[src/rtl/mac_seq_unit_if.sv]
// Operand stream between the operand source (buffer/DMA) and the MAC
// sequencer: a signed operand pair qualified by a valid/ready handshake.
interface mac_seq_unit_if #(
    parameter int DATA_W = 16
);
    logic                     in_valid;
    logic                     in_ready;
    logic signed [DATA_W-1:0] a;
    logic signed [DATA_W-1:0] b;

    // Operand source side.
    modport master (
        output in_valid,
        output a,
        output b,
        input  in_ready
    );

    // Sequencer side.
    modport slave (
        input  in_valid,
        input  a,
        input  b,
        output in_ready
    );
endinterface

[src/rtl/mac_seq_unit.sv]
// Programmable-length signed multiply-accumulate sequencer. A job is started
// in IDLE with a beat count, consumes that many operand pairs from the stream
// in RUN, and reports completion with a one-cycle done pulse from DONE. The
// accumulator either saturates or wraps at ACC_W bits; any overflow during a
// job is remembered in a sticky flag until the next accepted start.
// ACC_W must be at least 2*DATA_W so a single product always fits.
module mac_seq_unit #(
    parameter int DATA_W = 16,
    parameter int ACC_W  = 40,
    parameter int LEN_W  = 8,
    parameter bit SAT_EN = 1'b1
) (
    input  logic                    clk,
    input  logic                    reset_n,
    input  logic                    start,
    input  logic [LEN_W-1:0]        len,
    input  logic                    abort,
    mac_seq_unit_if.slave           opnd,
    output logic                    busy,
    output logic                    done,
    output logic [LEN_W-1:0]        count,
    output logic signed [ACC_W-1:0] acc_out,
    output logic                    overflow
);

    localparam int PROD_W = 2 * DATA_W;
    localparam logic signed [ACC_W-1:0] ACC_MAX = {1'b0, {(ACC_W-1){1'b1}}};
    localparam logic signed [ACC_W-1:0] ACC_MIN = {1'b1, {(ACC_W-1){1'b0}}};

    typedef enum logic [1:0] {
        IDLE = 2'd0,
        RUN  = 2'd1,
        DONE = 2'd2
    } state_t;

    state_t                  state;
    state_t                  state_nxt;

    logic [LEN_W-1:0]        len_q;
    logic [LEN_W-1:0]        count_q;
    logic [LEN_W-1:0]        count_nxt;
    logic signed [ACC_W-1:0] acc_q;
    logic signed [ACC_W-1:0] acc_nxt;
    logic [ACC_W:0]          sum_wide;
    logic                    ovf_beat;
    logic                    ovf_q;
    logic                    busy_q;
    logic                    done_q;
    logic                    start_ok;
    logic                    accept;
    logic                    last_beat;

    // Full-precision signed product, sign-extended to the accumulator width.
    function automatic logic signed [ACC_W-1:0] mul_sext(
        input logic signed [DATA_W-1:0] x,
        input logic signed [DATA_W-1:0] y
    );
        logic signed [PROD_W-1:0] prod;
        prod = PROD_W'(x) * PROD_W'(y);
        return ACC_W'(prod);
    endfunction

    // One guard bit above the accumulator so signed overflow is observable.
    function automatic logic [ACC_W:0] add_wide(
        input logic signed [ACC_W-1:0] x,
        input logic signed [ACC_W-1:0] y
    );
        return {x[ACC_W-1], x} + {y[ACC_W-1], y};
    endfunction

    // The ACC_W-bit result overflowed when the guard bit and sign bit differ.
    function automatic logic sum_ovf(input logic [ACC_W:0] s);
        return s[ACC_W] ^ s[ACC_W-1];
    endfunction

    // Clamp to the signed limits when saturating; otherwise keep the low
    // ACC_W bits, which is the modulo-2^ACC_W wrap. The guard bit carries the
    // true sign, so it picks the clamp direction.
    function automatic logic signed [ACC_W-1:0] sat_or_wrap(input logic [ACC_W:0] s);
        if (SAT_EN && sum_ovf(s)) begin
            return s[ACC_W] ? ACC_MIN : ACC_MAX;
        end
        return $signed(s[ACC_W-1:0]);
    endfunction

    assign start_ok  = (state == IDLE) && start;
    assign accept    = (state == RUN) && opnd.in_valid && !abort;
    assign count_nxt = count_q + LEN_W'(1);
    assign last_beat = accept && (count_nxt == len_q);

    // Accumulator update candidate for the operand pair currently on the bus.
    always_comb begin
        sum_wide = add_wide(acc_q, mul_sext(opnd.a, opnd.b));
        acc_nxt  = sat_or_wrap(sum_wide);
        ovf_beat = sum_ovf(sum_wide);
    end

    // Next-state logic and the combinational ready; abort wins over a beat.
    always_comb begin
        state_nxt     = state;
        opnd.in_ready = 1'b0;
        case (state)
            IDLE: begin
                if (start) begin
                    state_nxt = (len != '0) ? RUN : DONE;
                end
            end
            RUN: begin
                opnd.in_ready = !abort;
                if (abort) begin
                    state_nxt = IDLE;
                end else if (last_beat) begin
                    state_nxt = DONE;
                end
            end
            DONE: begin
                state_nxt = IDLE;
            end
            default: begin
                state_nxt = IDLE;
            end
        endcase
    end

    // State register plus registered busy/done decoded from the next state.
    always_ff @(posedge clk or negedge reset_n) begin
        if (!reset_n) begin
            state  <= IDLE;
            busy_q <= 1'b0;
            done_q <= 1'b0;
        end else begin
            state  <= state_nxt;
            busy_q <= (state_nxt == RUN);
            done_q <= (state_nxt == DONE);
        end
    end

    // Job registers: cleared by an accepted start, advanced by accepted beats,
    // otherwise held so results stay readable after DONE or abort.
    always_ff @(posedge clk or negedge reset_n) begin
        if (!reset_n) begin
            len_q   <= '0;
            acc_q   <= '0;
            count_q <= '0;
            ovf_q   <= 1'b0;
        end else if (start_ok) begin
            len_q   <= len;
            acc_q   <= '0;
            count_q <= '0;
            ovf_q   <= 1'b0;
        end else if (accept) begin
            acc_q   <= acc_nxt;
            count_q <= count_nxt;
            ovf_q   <= ovf_q | ovf_beat;
        end
    end

    assign busy     = busy_q;
    assign done     = done_q;
    assign count    = count_q;
    assign acc_out  = acc_q;
    assign overflow = ovf_q;

endmodule

[src/flat_wrapper.sv]
// flat-port wrapper written by rule: the top's interface ports become plain ports
module mac_seq_unit_flat 
#(
    parameter int DATA_W = 16,
    parameter int ACC_W  = 40,
    parameter int LEN_W  = 8,
    parameter bit SAT_EN = 1'b1
)
  (clk, reset_n, start, len, abort, busy, done, count, acc_out, overflow, opnd_in_valid, opnd_a, opnd_b, opnd_in_ready);
  mac_seq_unit_if #(.DATA_W(DATA_W)) opnd_i ();
  input  logic clk;
  input  logic reset_n;
  input  logic start;
  input  logic [LEN_W-1:0] len;
  input  logic abort;
  output logic busy;
  output logic done;
  output logic [LEN_W-1:0] count;
  output logic signed [ACC_W-1:0] acc_out;
  output logic overflow;
  input wire logic [$bits(opnd_i.in_valid)-1:0] opnd_in_valid;
  input wire logic [$bits(opnd_i.a)-1:0] opnd_a;
  input wire logic [$bits(opnd_i.b)-1:0] opnd_b;
  output wire logic [$bits(opnd_i.in_ready)-1:0] opnd_in_ready;
  assign opnd_i.in_valid = opnd_in_valid;
  assign opnd_i.a = opnd_a;
  assign opnd_i.b = opnd_b;
  assign opnd_in_ready = opnd_i.in_ready;
  mac_seq_unit #(.DATA_W(DATA_W), .ACC_W(ACC_W), .LEN_W(LEN_W), .SAT_EN(SAT_EN)) u_core (.clk(clk), .reset_n(reset_n), .start(start), .len(len), .abort(abort), .opnd(opnd_i), .busy(busy), .done(done), .count(count), .acc_out(acc_out), .overflow(overflow));
endmodule
[config.mk]
export PLATFORM = asap7
export DESIGN_NAME = mac_seq_unit_flat
export DESIGN_NICKNAME = d
export VERILOG_FILES = /design/src/rtl/mac_seq_unit_if.sv /design/src/rtl/mac_seq_unit.sv /design/src/flat_wrapper.sv
export SDC_FILE = /design/constraint.sdc
export NUM_CORES = 1
export LEC_CHECK = 0
export CORE_MARGIN = 1
export CORE_UTILIZATION = 56
export CORNER = TC
export CTS_BUF_LIST = BUFx4_ASAP7_75t_R
export CTS_CLUSTER_SIZE = 12
export DETAILED_ROUTE_END_ITERATION = 6
export DONT_BUFFER_PORTS = 1
export GPL_TIMING_DRIVEN = 0
export MAX_ROUTING_LAYER = M5
export PLACE_DENSITY = 0.74
export SLEW_MARGIN = 20
export SYNTH_ARGS = -nofsm -noshare
export SYNTH_HDL_FRONTEND = slang
export SYNTH_SLANG_ARGS = --single-unit
[constraint.sdc]
# times in ps, capacitances in fF
create_clock -name clk -period 1840 [get_ports clk]
set_input_delay 552 -clock clk [delete_from_list [all_inputs] [get_ports clk]]
set_output_delay 552 -clock clk [all_outputs]
set_load 3 [all_outputs]
== After elaboration in Yosys (flattened, before gate mapping) ==
Index checks and enable logic that the tools add are counted.

* Add/sub/neg operators: 2
* Multiply operators: 1
* Divide/modulo/power cells: 0
* Order comparisons: 0
* Eq/ne operators: 4
* Shift operators: 0
* Mux-type cells: 16
* Bitwise gates (word level): 2
* Reductions and logical operators: 8

{| class="wikitable"
|+ Operator list
! cell !! number
|-
| 40-bit two-way mux || 5
|-
| 40-bit by 32-bit adder with 41-bit output || 1
|-
| 16-bit by 16-bit multiplier with 32-bit output || 1
|-
| 8-bit two-way mux || 2
|-
| 8-bit by 1-bit adder with 8-bit output (second input constant) || 1
|-
| 8-bit equality test || 1
|-
| 2-bit two-way mux || 4
|-
| 8-bit nonzero test || 1
|-
| 2-bit by 1-bit equality test with 1-bit output (second input constant) || 2
|-
| 1-bit logical AND || 4
|-
| 1-bit two-way mux || 4
|-
| 2-bit one-hot mux with 2 select lines || 1
|-
| 2-bit equality test (second input constant) || 1
|-
| 2-bit logical NOT || 1
|-
| 2-bit nonzero test || 1
|-
| 1-bit logical NOT || 1
|-
| 1-bit bitwise OR || 1
|-
| 1-bit bitwise XOR || 1
|}

* Flip-flop bits (word level): 61
* Latch bits: 0
* Bits in writable memories: 0
* ROM bits: 0
* Input bits: 45
* Logic and storage cells: 40
* Memories: 0

== Logic depth before layout (Yosys ltp) ==
Gate-level depths: netlist of run 1.

* Word-level depth: 8
* Gate-level depth with buffers: 31
* Mapped depth without buffers: 27

== Least setup slack after synthesis of run 1 ==
Ideal clock, no wire load.

* Path type: input to register
* From: in opnd_b[2]
* To: reg u_core.acc_q[19], in the netlist u_core.acc_out[19]
* Data arrival time: 1,637.0 ps
* Required time: 1,818.4 ps
* Slack: 181.4 ps
* Stages: 26
* Path buffers: 3
* Cell sequence: BUFx2 -> XNOR2x2 -> XNOR2x2 -> AND2x2 -> BUFx2 -> AO21x1 -> AO21x1 -> AND2x2 -> FAx1 -> FAx1 -> FAx1 -> INVx1 -> FAx1 -> XOR2x2 -> AND2x2 -> AND2x2 -> INVx1 -> OA21x2 -> OR2x2 -> AO21x1 -> OA211x2 -> OA211x2 -> XOR2x2 -> AND3x2 -> BUFx2 -> AO221x1

* Word-level cells in the longest chain between the ends: 7
* Elaborated cells between the ends (all ways): 9
* Those cells by class: add/sub: 1; mul: 1; mux: 6; bitwise: 1

{| class="wikitable"
|+ RTL lines
! element !! line !! source
|-
| start, declared || flat_wrapper.sv:23 || <nowiki>input wire logic [$bits(opnd_i.b)-1:0] opnd_b;</nowiki>
|-
| 16-bit by 16-bit multiplier with 32-bit output * || mac_seq_unit.sv:59 || <nowiki>prod = PROD_W'(x) * PROD_W'(y);</nowiki>
|-
| 40-bit by 32-bit adder with 41-bit output * || mac_seq_unit.sv:68 || <nowiki>return {x[ACC_W-1], x} + {y[ACC_W-1], y};</nowiki>
|-
| 40-bit two-way mux or 1-bit bitwise XOR (tied branches) || mac_seq_unit.sv:81, mac_seq_unit.sv:73 ||
|-
| 40-bit two-way mux or 1-bit two-way mux (tied branches) || mac_seq_unit.sv:80 || <nowiki>if (SAT_EN && sum_ovf(s)) begin</nowiki>
|-
| 40-bit two-way mux * || mac_seq_unit.sv:83 || <nowiki>return $signed(s[ACC_W-1:0]);</nowiki>
|-
| 40-bit two-way mux * || mac_seq_unit.sv:151 || <nowiki>end else if (accept) begin</nowiki>
|-
| 40-bit two-way mux * || mac_seq_unit.sv:146 || <nowiki>end else if (start_ok) begin</nowiki>
|-
| end signal, assigned || mac_seq_unit.sv:152 || <nowiki>acc_q <= acc_nxt;</nowiki>
|-
| end, declared || mac_seq_unit.sv:42 || <nowiki>logic signed [ACC_W-1:0] acc_q;</nowiki>
|}

Every way passes the cells marked *; elsewhere a longest branch is shown, timed or not. The select of a mux whose other input is x is not followed.
A chain may end at the register's enable or synchronous reset.

== Worst setup path after layout of run 1 ==
* From: in opnd_b[1]
* To: reg u_core.acc_q[26], in the netlist u_core.acc_out[26]

Same word-level chain as after synthesis.

==> results of run 1 <==
layer usage:
| metal | track usage | up-vias | share of wire |
|---|---|---|---|
| M7 | - | - | 0 |
| M6 | - | 0 | 0 |
| M5 | 0.0186 | 0 | 0.026 |
| M4 | 0.0413 | 126 | 0.14 |
| M3 | 0.280 | 1116 | 0.52 |
| M2 | 0.283 | 9023 | 0.31 |
| M1 | - | 5229 | - |
sequential cells by signal, indices dropped and copies added (netlist names):
register         flops
u_core.acc_out      40
u_core.busy          1
u_core.count         8
u_core.done          1
u_core.len_q         8
u_core.overflow      1
cells by family (layout without fill, tap and decap cells):
kind of cell | count (synthesis) | after routing | share of synthesized area
buf+inv | 632 | 652 | 0.137
simple gates | 529 | 529 | 0.213
fa+ha+maj | 359 | 359 | 0.312
compound gates | 195 | 195 | 0.103
xor+xnor | 183 | 183 | 0.133
flops | 59 | 59 | 0.101
other cells | 1 | 59 | 0.000198
worst reg2reg max path, stage by stage, from the launching register on:
cell         delay (ps)
DFFASRHQNx1          66
INVx1                33
AND3x1               47
NOR2x1               25
FAx1                 46
INVx1                21
FAx1                 77
INVx1                30
AND4x1               37
OR2x2                24
FAx1                122
INVx1                42
AND4x1               39
AOI221x1             19
AO221x1              43
AO32x2               46
OA31x2               36
OA21x2               28
XOR2x2               44
AND3x2               51
BUFx2                43
AO221x1              33
cell usage in the layout, fill, tap and decap left out, types with 2 or more instances in the layout:
cell / instances
XNOR2x2: 114
OA211x2: 11
AO221x1: 42
INVx6: 2
MAJx2: 59
OAI21x1: 9
AO22x1: 5
BUFx6f: 4
TIEHIx1: 59
BUFx2: 74
NOR2x1: 48
OR3x1: 24
OR4x1: 6
AO21x1: 52
DFFASRHQNx1: 59
XNOR2x1: 2
AND5x1: 2
AOI211x1: 3
AO32x1: 3
XOR2x2: 67
NAND2x1: 97
OR2x2: 44
BUFx3: 7
AND4x1: 17
FAx1: 300
OA21x2: 55
CKINVDCx5p33: 2
INVx1: 551
AOI21x1: 4
AND3x1: 36
AO31x2: 2
AND2x2: 247
BUFx4: 9
OR5x1: 2
NAND3x1: 2
cell type report:
| cell class | instances | area (um^2) | share of cell area |
|---|---|---|---|
| multi-input cells | 1266 | 168 | 0.731 |
| inverters | 551 | 24.1 | 0.105 |
| flip-flops and latches | 59 | 22.4 | 0.0972 |
| plain buffers | 81 | 6.24 | 0.0271 |
| well taps | 146 | 4.26 | 0.0185 |
| tie cells | 59 | 2.58 | 0.0112 |
| clock inverters | 7 | 1.14 | 0.00494 |
| clock buffers | 9 | 0.919 | 0.00399 |
| repair buffers | 4 | 0.350 | 0.00152 |
through the flow:
stage / std cells / hold slack [ps] / instance area [um^2] / util
detailed placement: 2164 / 62.0 / 228 / 0.583
global route: 2182 / 63.1 / 230 / 0.589
CTS: 2180 / 61.0 / 230 / 0.588
floorplan: 2016 / 59.6 / 223 / -
global placement: 2162 / 62.0 / 228 / 0.583
finish: 2182 / 60.5 / 230 / 0.589
final timing paths:
path | start | end | slack, ps | cells after the start
max | opnd_b[1] | u_core.acc_out[26]$_DFFE_PN0P_ | 240 | 28
min | u_core.overflow$_DFFE_PN0P_ | u_core.overflow$_DFFE_PN0P_ | 61 | 1
max reg2reg | u_core.acc_out[6]$_DFFE_PN0P_ | u_core.acc_out[26]$_DFFE_PN0P_ | 870 | 21
min reg2reg | u_core.overflow$_DFFE_PN0P_ | u_core.overflow$_DFFE_PN0P_ | 61 | 1
max in group asynchronous | reset_n | u_core.acc_out[2]$_DFFE_PN0P_ | 1330 | 0
min in group asynchronous | reset_n | u_core.acc_out[33]$_DFFE_PN0P_ | 460 | 0
==> results_dict.tcl, run 1 <==
set metrics [dict create \
    yosysMostFrequentCell "INVx1" \
    cp_top_family "adder cells" \
    gp_congestion 0.705 \
    cts_tree "done" \
    grt_pass1_vias 15216 \
    hold_violations 0 \
    synth_top_area_share 0.277 \
    core_area_um2 391 \
    grt_pass1_wl_mm 7.85 \
    synth_seq_cells 59 \
    post-route-period-util 0.870 \
    drt_wl_total_mm 4.95 \
    clk_latency_ps 67 \
    cts-root-buf "BUFx4" \
    firstDrtPassIters 5 \
    synth.top_cells.by_count "INVx1, FAx1, AND2x2" \
    tns_ps 0 \
    hpwl_mm 4.29 \
    post-cts-setup-buffer-count 0 \
    die_area_um2 478 \
    crit_required_ps 1887 \
    preCtsSetupSlack_ps 72.8 \
    dr_wl_m3_mm 2.59 \
    max_stage_delay_ps 88 \
    endpoint_kind "register" \
    synthTopCellsByArea "FAx1, INVx1, DFFASRHQNx1" \
    wl_m4_um 716 \
    ys_types 45 \
    async_flop_share 1.00 \
    yosysWarnings 1 \
    n_antenna_cell 0 \
    wire_per_inst_um 2.27 \
    clk_path_buf_depth 2 \
    vias_per_cell 7.10 \
    hold_path_class "reg -> reg" \
    period_needed_ps 1600 \
    ioPinCount 97 \
    mappedNetlistArea_um2 221 \
    worst_slew_pin_slew_ps 201 \
    routed-via-count 15494 \
    numPortBuffers 0 \
    ys_seq_area_frac 0.101 \
    crit_path_top_delay_cell "FAx1" \
    rsz0062_at_grt "false" \
    area_delta_synth_final_pct 4.17 \
    avgSynthCellArea_um2 0.113 \
    grt_overflow_total 0 \
    yosys_most_used_dff "DFFASRHQNx1" \
    critPathKind "in -> reg" \
    critPathMaxFanout 10 \
    timing.slew.headroom 0.372 \
    clk_pin_slew_ps 25 \
    cp.buffers_inverters 7 \
    cts_made_buffers 9 \
    start_util 0.565 \
    ctsResizeCount 0 \
    grt_max_degree 60 \
    worst_slack_ps 240 \
    clkSinkCount 59 \
    syn_inst 1958 \
    rows 73 \
    startpoint_type "primary input" \
    fmax_mhz 625 \
    cp.arrival_ps 1647 \
    final_nets 2376 \
    final_max_slew_viol_count 0 \
    die_w_um 21.9 \
    drive_gt1_frac 0.349 \
    fin_worst_skew_ps 6.47 \
    cts_hold_buf 0 \
    drc 0 \
    antenna_left 0 \
    routedLengthm2_mm 1.51 \
    htreeDepth 3 \
    chipHeight_um 21.9 \
    cap_violations 0 \
    status "completed" \
    track_usage 0.167 \
    nFillCells 2133 \
    drt_iter0_markers 440 \
    synth_top_cell_by_area "FAx1" \
    finalSetupViolations 0 \
]
Power of run 1 is left out: the tool's default activity adds up to more than one toggle a clock period on the data nets, which glitch-free logic cannot reach.
==> inputs of run 2 (changes only) <==
--- a/config.mk
+++ b/config.mk
@@ -5,6 +5,7 @@
 export SDC_FILE = /design/constraint.sdc
 export NUM_CORES = 1
 export LEC_CHECK = 0
+export ABC_AREA = 1
 export CORE_MARGIN = 1
 export CORE_UTILIZATION = 56
 export CORNER = TC
==> results_dict.tcl, run 2 <==
set metrics [dict create \
    hold_violations 0 \
    worst_slew_pin_slew_ps 237 \
    htreeDepth 3 \
    endpoint_kind "register" \
    final_max_slew_viol_count 0 \
    stdcell_count 2277 \
    synth.top_cells.by_count "INVx1, FAx1, AND2x2" \
    n_antenna_cell 0 \
    drc 0 \
    clk_pin_slew_ps 26 \
    avgSynthCellArea_um2 0.111 \
    cp.arrival_ps 1647 \
    area_delta_synth_final_pct 4.13 \
    final_common_cell "INVx1" \
    finalSetupViolations 0 \
    synth_seq_cells 59 \
    synth_top_cell_by_area "FAx1" \
    ctsResizeCount 0 \
    ys_types 40 \
    largest_reg_flops 40 \
    cts-root-buf "BUFx4" \
    post-route-period-util 0.871 \
    yosysMostFrequentCell "INVx1" \
    startpoint_type "primary input" \
    drt_wl_total_mm 4.59 \
    grt_pass1_vias 15247 \
    dp.cells 2261 \
    final_nets 2469 \
    start_util 0.568 \
    critPathMaxFanout 10 \
    synthTopCellsByArea "FAx1, XOR2x2, INVx1" \
    final_cell_mix "INVx1, FAx1, AND2x2" \
    die_w_um 22.2 \
    syn_inst 2052 \
    post-cts-setup-buffer-count 0 \
    hold_path_class "reg -> reg" \
    mappedNetlistArea_um2 229 \
    vias_per_cell 6.58 \
    numPortBuffers 0 \
    core_area_um2 402 \
    chipHeight_um 22.2 \
    hpwl_mm 4.09 \
    clkSinkCount 59 \
    cts_hold_buf 0 \
    fmax_mhz 624 \
    die_area_um2 493 \
    period_needed_ps 1603 \
    gp_congestion 0.673 \
    fin_hold_ws_ps 78.6 \
    drive_gt1_frac 0.289 \
    clk_latency_ps 65 \
    fin_worst_skew_ps 5.17 \
    cts_tree "done" \
    crit_required_ps 1884 \
    synth_top_area_share 0.268 \
    yosys_most_used_dff "DFFASRHQNx1" \
    yosysWarnings 1 \
    tns_ps 0 \
    ys_seq_area_frac 0.0978 \
    cts_made_buffers 9 \
    track_usage 0.155 \
    antenna_left 0 \
    place_area_um2 236 \
    routed-via-count 14984 \
    status "completed" \
    wire_per_inst_um 2.02 \
    firstDrtPassIters 4 \
    critPathKind "in -> reg" \
    async_flop_share 1.00 \
    rsz0062_at_grt "false" \
    drt_iter0_markers 245 \
    grt_pass1_wl_mm 7.54 \
    clk_path_buf_depth 2 \
    timing.slew.headroom 0.259 \
    rows 74 \
    fin_area_um2 238 \
    ioPinCount 97 \
    grt_max_degree 60 \
    cap_violations 0 \
    grt_overflow_total 0 \
]
[run 2: cell types whose count changed in the layout (fill, tap and decap cells not counted), moves of 51 or more]
| cell | before | now |
|---|---|---|
| NOR2x1 | 48 | 118 |
| NAND2x1 | 97 | 156 |
| AOI21x1 | 4 | 76 |
| OA21x2 | 55 | 4 |
| MAJx2 | 59 | 7 |
| XOR2x2 | 67 | 183 |
| XNOR2x2 | 114 | 20 |
[run 2: path summary, 6_finish.rpt]
kind,end,cells past startpoint,startpoint,slack [ps]
hold reg to reg,u_core.len_q[0]$_DFFE_PN0P_,2,u_core.len_q[0]$_DFFE_PN0P_,79
max in group asynchronous,u_core.acc_out[28]$_DFFE_PN0P_,0,reset_n,1333
setup reg to reg,u_core.acc_out[15]$_DFFE_PN0P_,21,u_core.acc_out[29]$_DFFE_PN0P_,1037
min in group asynchronous,u_core.acc_out[33]$_DFFE_PN0P_,0,reset_n,461
setup / recovery,u_core.acc_out[15]$_DFFE_PN0P_,25,opnd_a[15],237
hold / removal,u_core.len_q[0]$_DFFE_PN0P_,2,u_core.len_q[0]$_DFFE_PN0P_,79
[run 2: cell type report]
type | instances | area, um^2
fill | 2233 | 164
buffer | 77 | 6.37
multi-input combinational | 1348 | 175
clock buffer | 9 | 0.919
tap | 148 | 4.32
inverter | 567 | 24.8
clock inverter | 7 | 1.15
timing repair buffer | 3 | 0.496
sequential | 59 | 22.4
tie | 59 | 2.58
[run 2: cell families after synthesis]
group                      synth area share
AOI/OAI and AO/OA                    0.0954
other                              0.000191
xor gates and xnor gates              0.145
adders and majority gates             0.272
and+or+nand+nor                       0.253
DFF                                  0.0978
buffers and inverters                 0.137
[run 2: worst max-delay path: stages]
cell and delay [ps]:
BUFx3 22, BUFx2 41, BUFx2 45, AOI21x1 19, NOR2x1 44, AO21x1 89, FAx1 203, FAx1 106
FAx1 62, INVx1 24, FAx1 73, XOR2x2 56, AND2x2 27, AND2x2 21, INVx1 11, OA211x2 39
NOR3x1 17, NOR2x1 16, OAI21x1 11, XOR2x2 38, AOI21x1 25, BUFx6f 30, BUFx12f 26, NAND2x2 13
NAND2x2 12
[run 2: routing by layer]
layer,wire length (um),vias up,global-route usage
M7,0,-,-
M6,0,0,-
M5,130,0,0.0165
M4,533,104,0.0256
M3,2450,826,0.262
M2,1480,8743,0.271
M1,-,5311,-
[run 2: stage by stage]
step	worst slack, ps	utilization
2_1_floorplan	283	-
3_3_place_gp	146	0.585
3_5_place_dp	176	0.586
4_1_cts	241	0.591
5_1_grt	196	0.591
6_report	237	0.591
Power of run 2 is left out for the same reason.
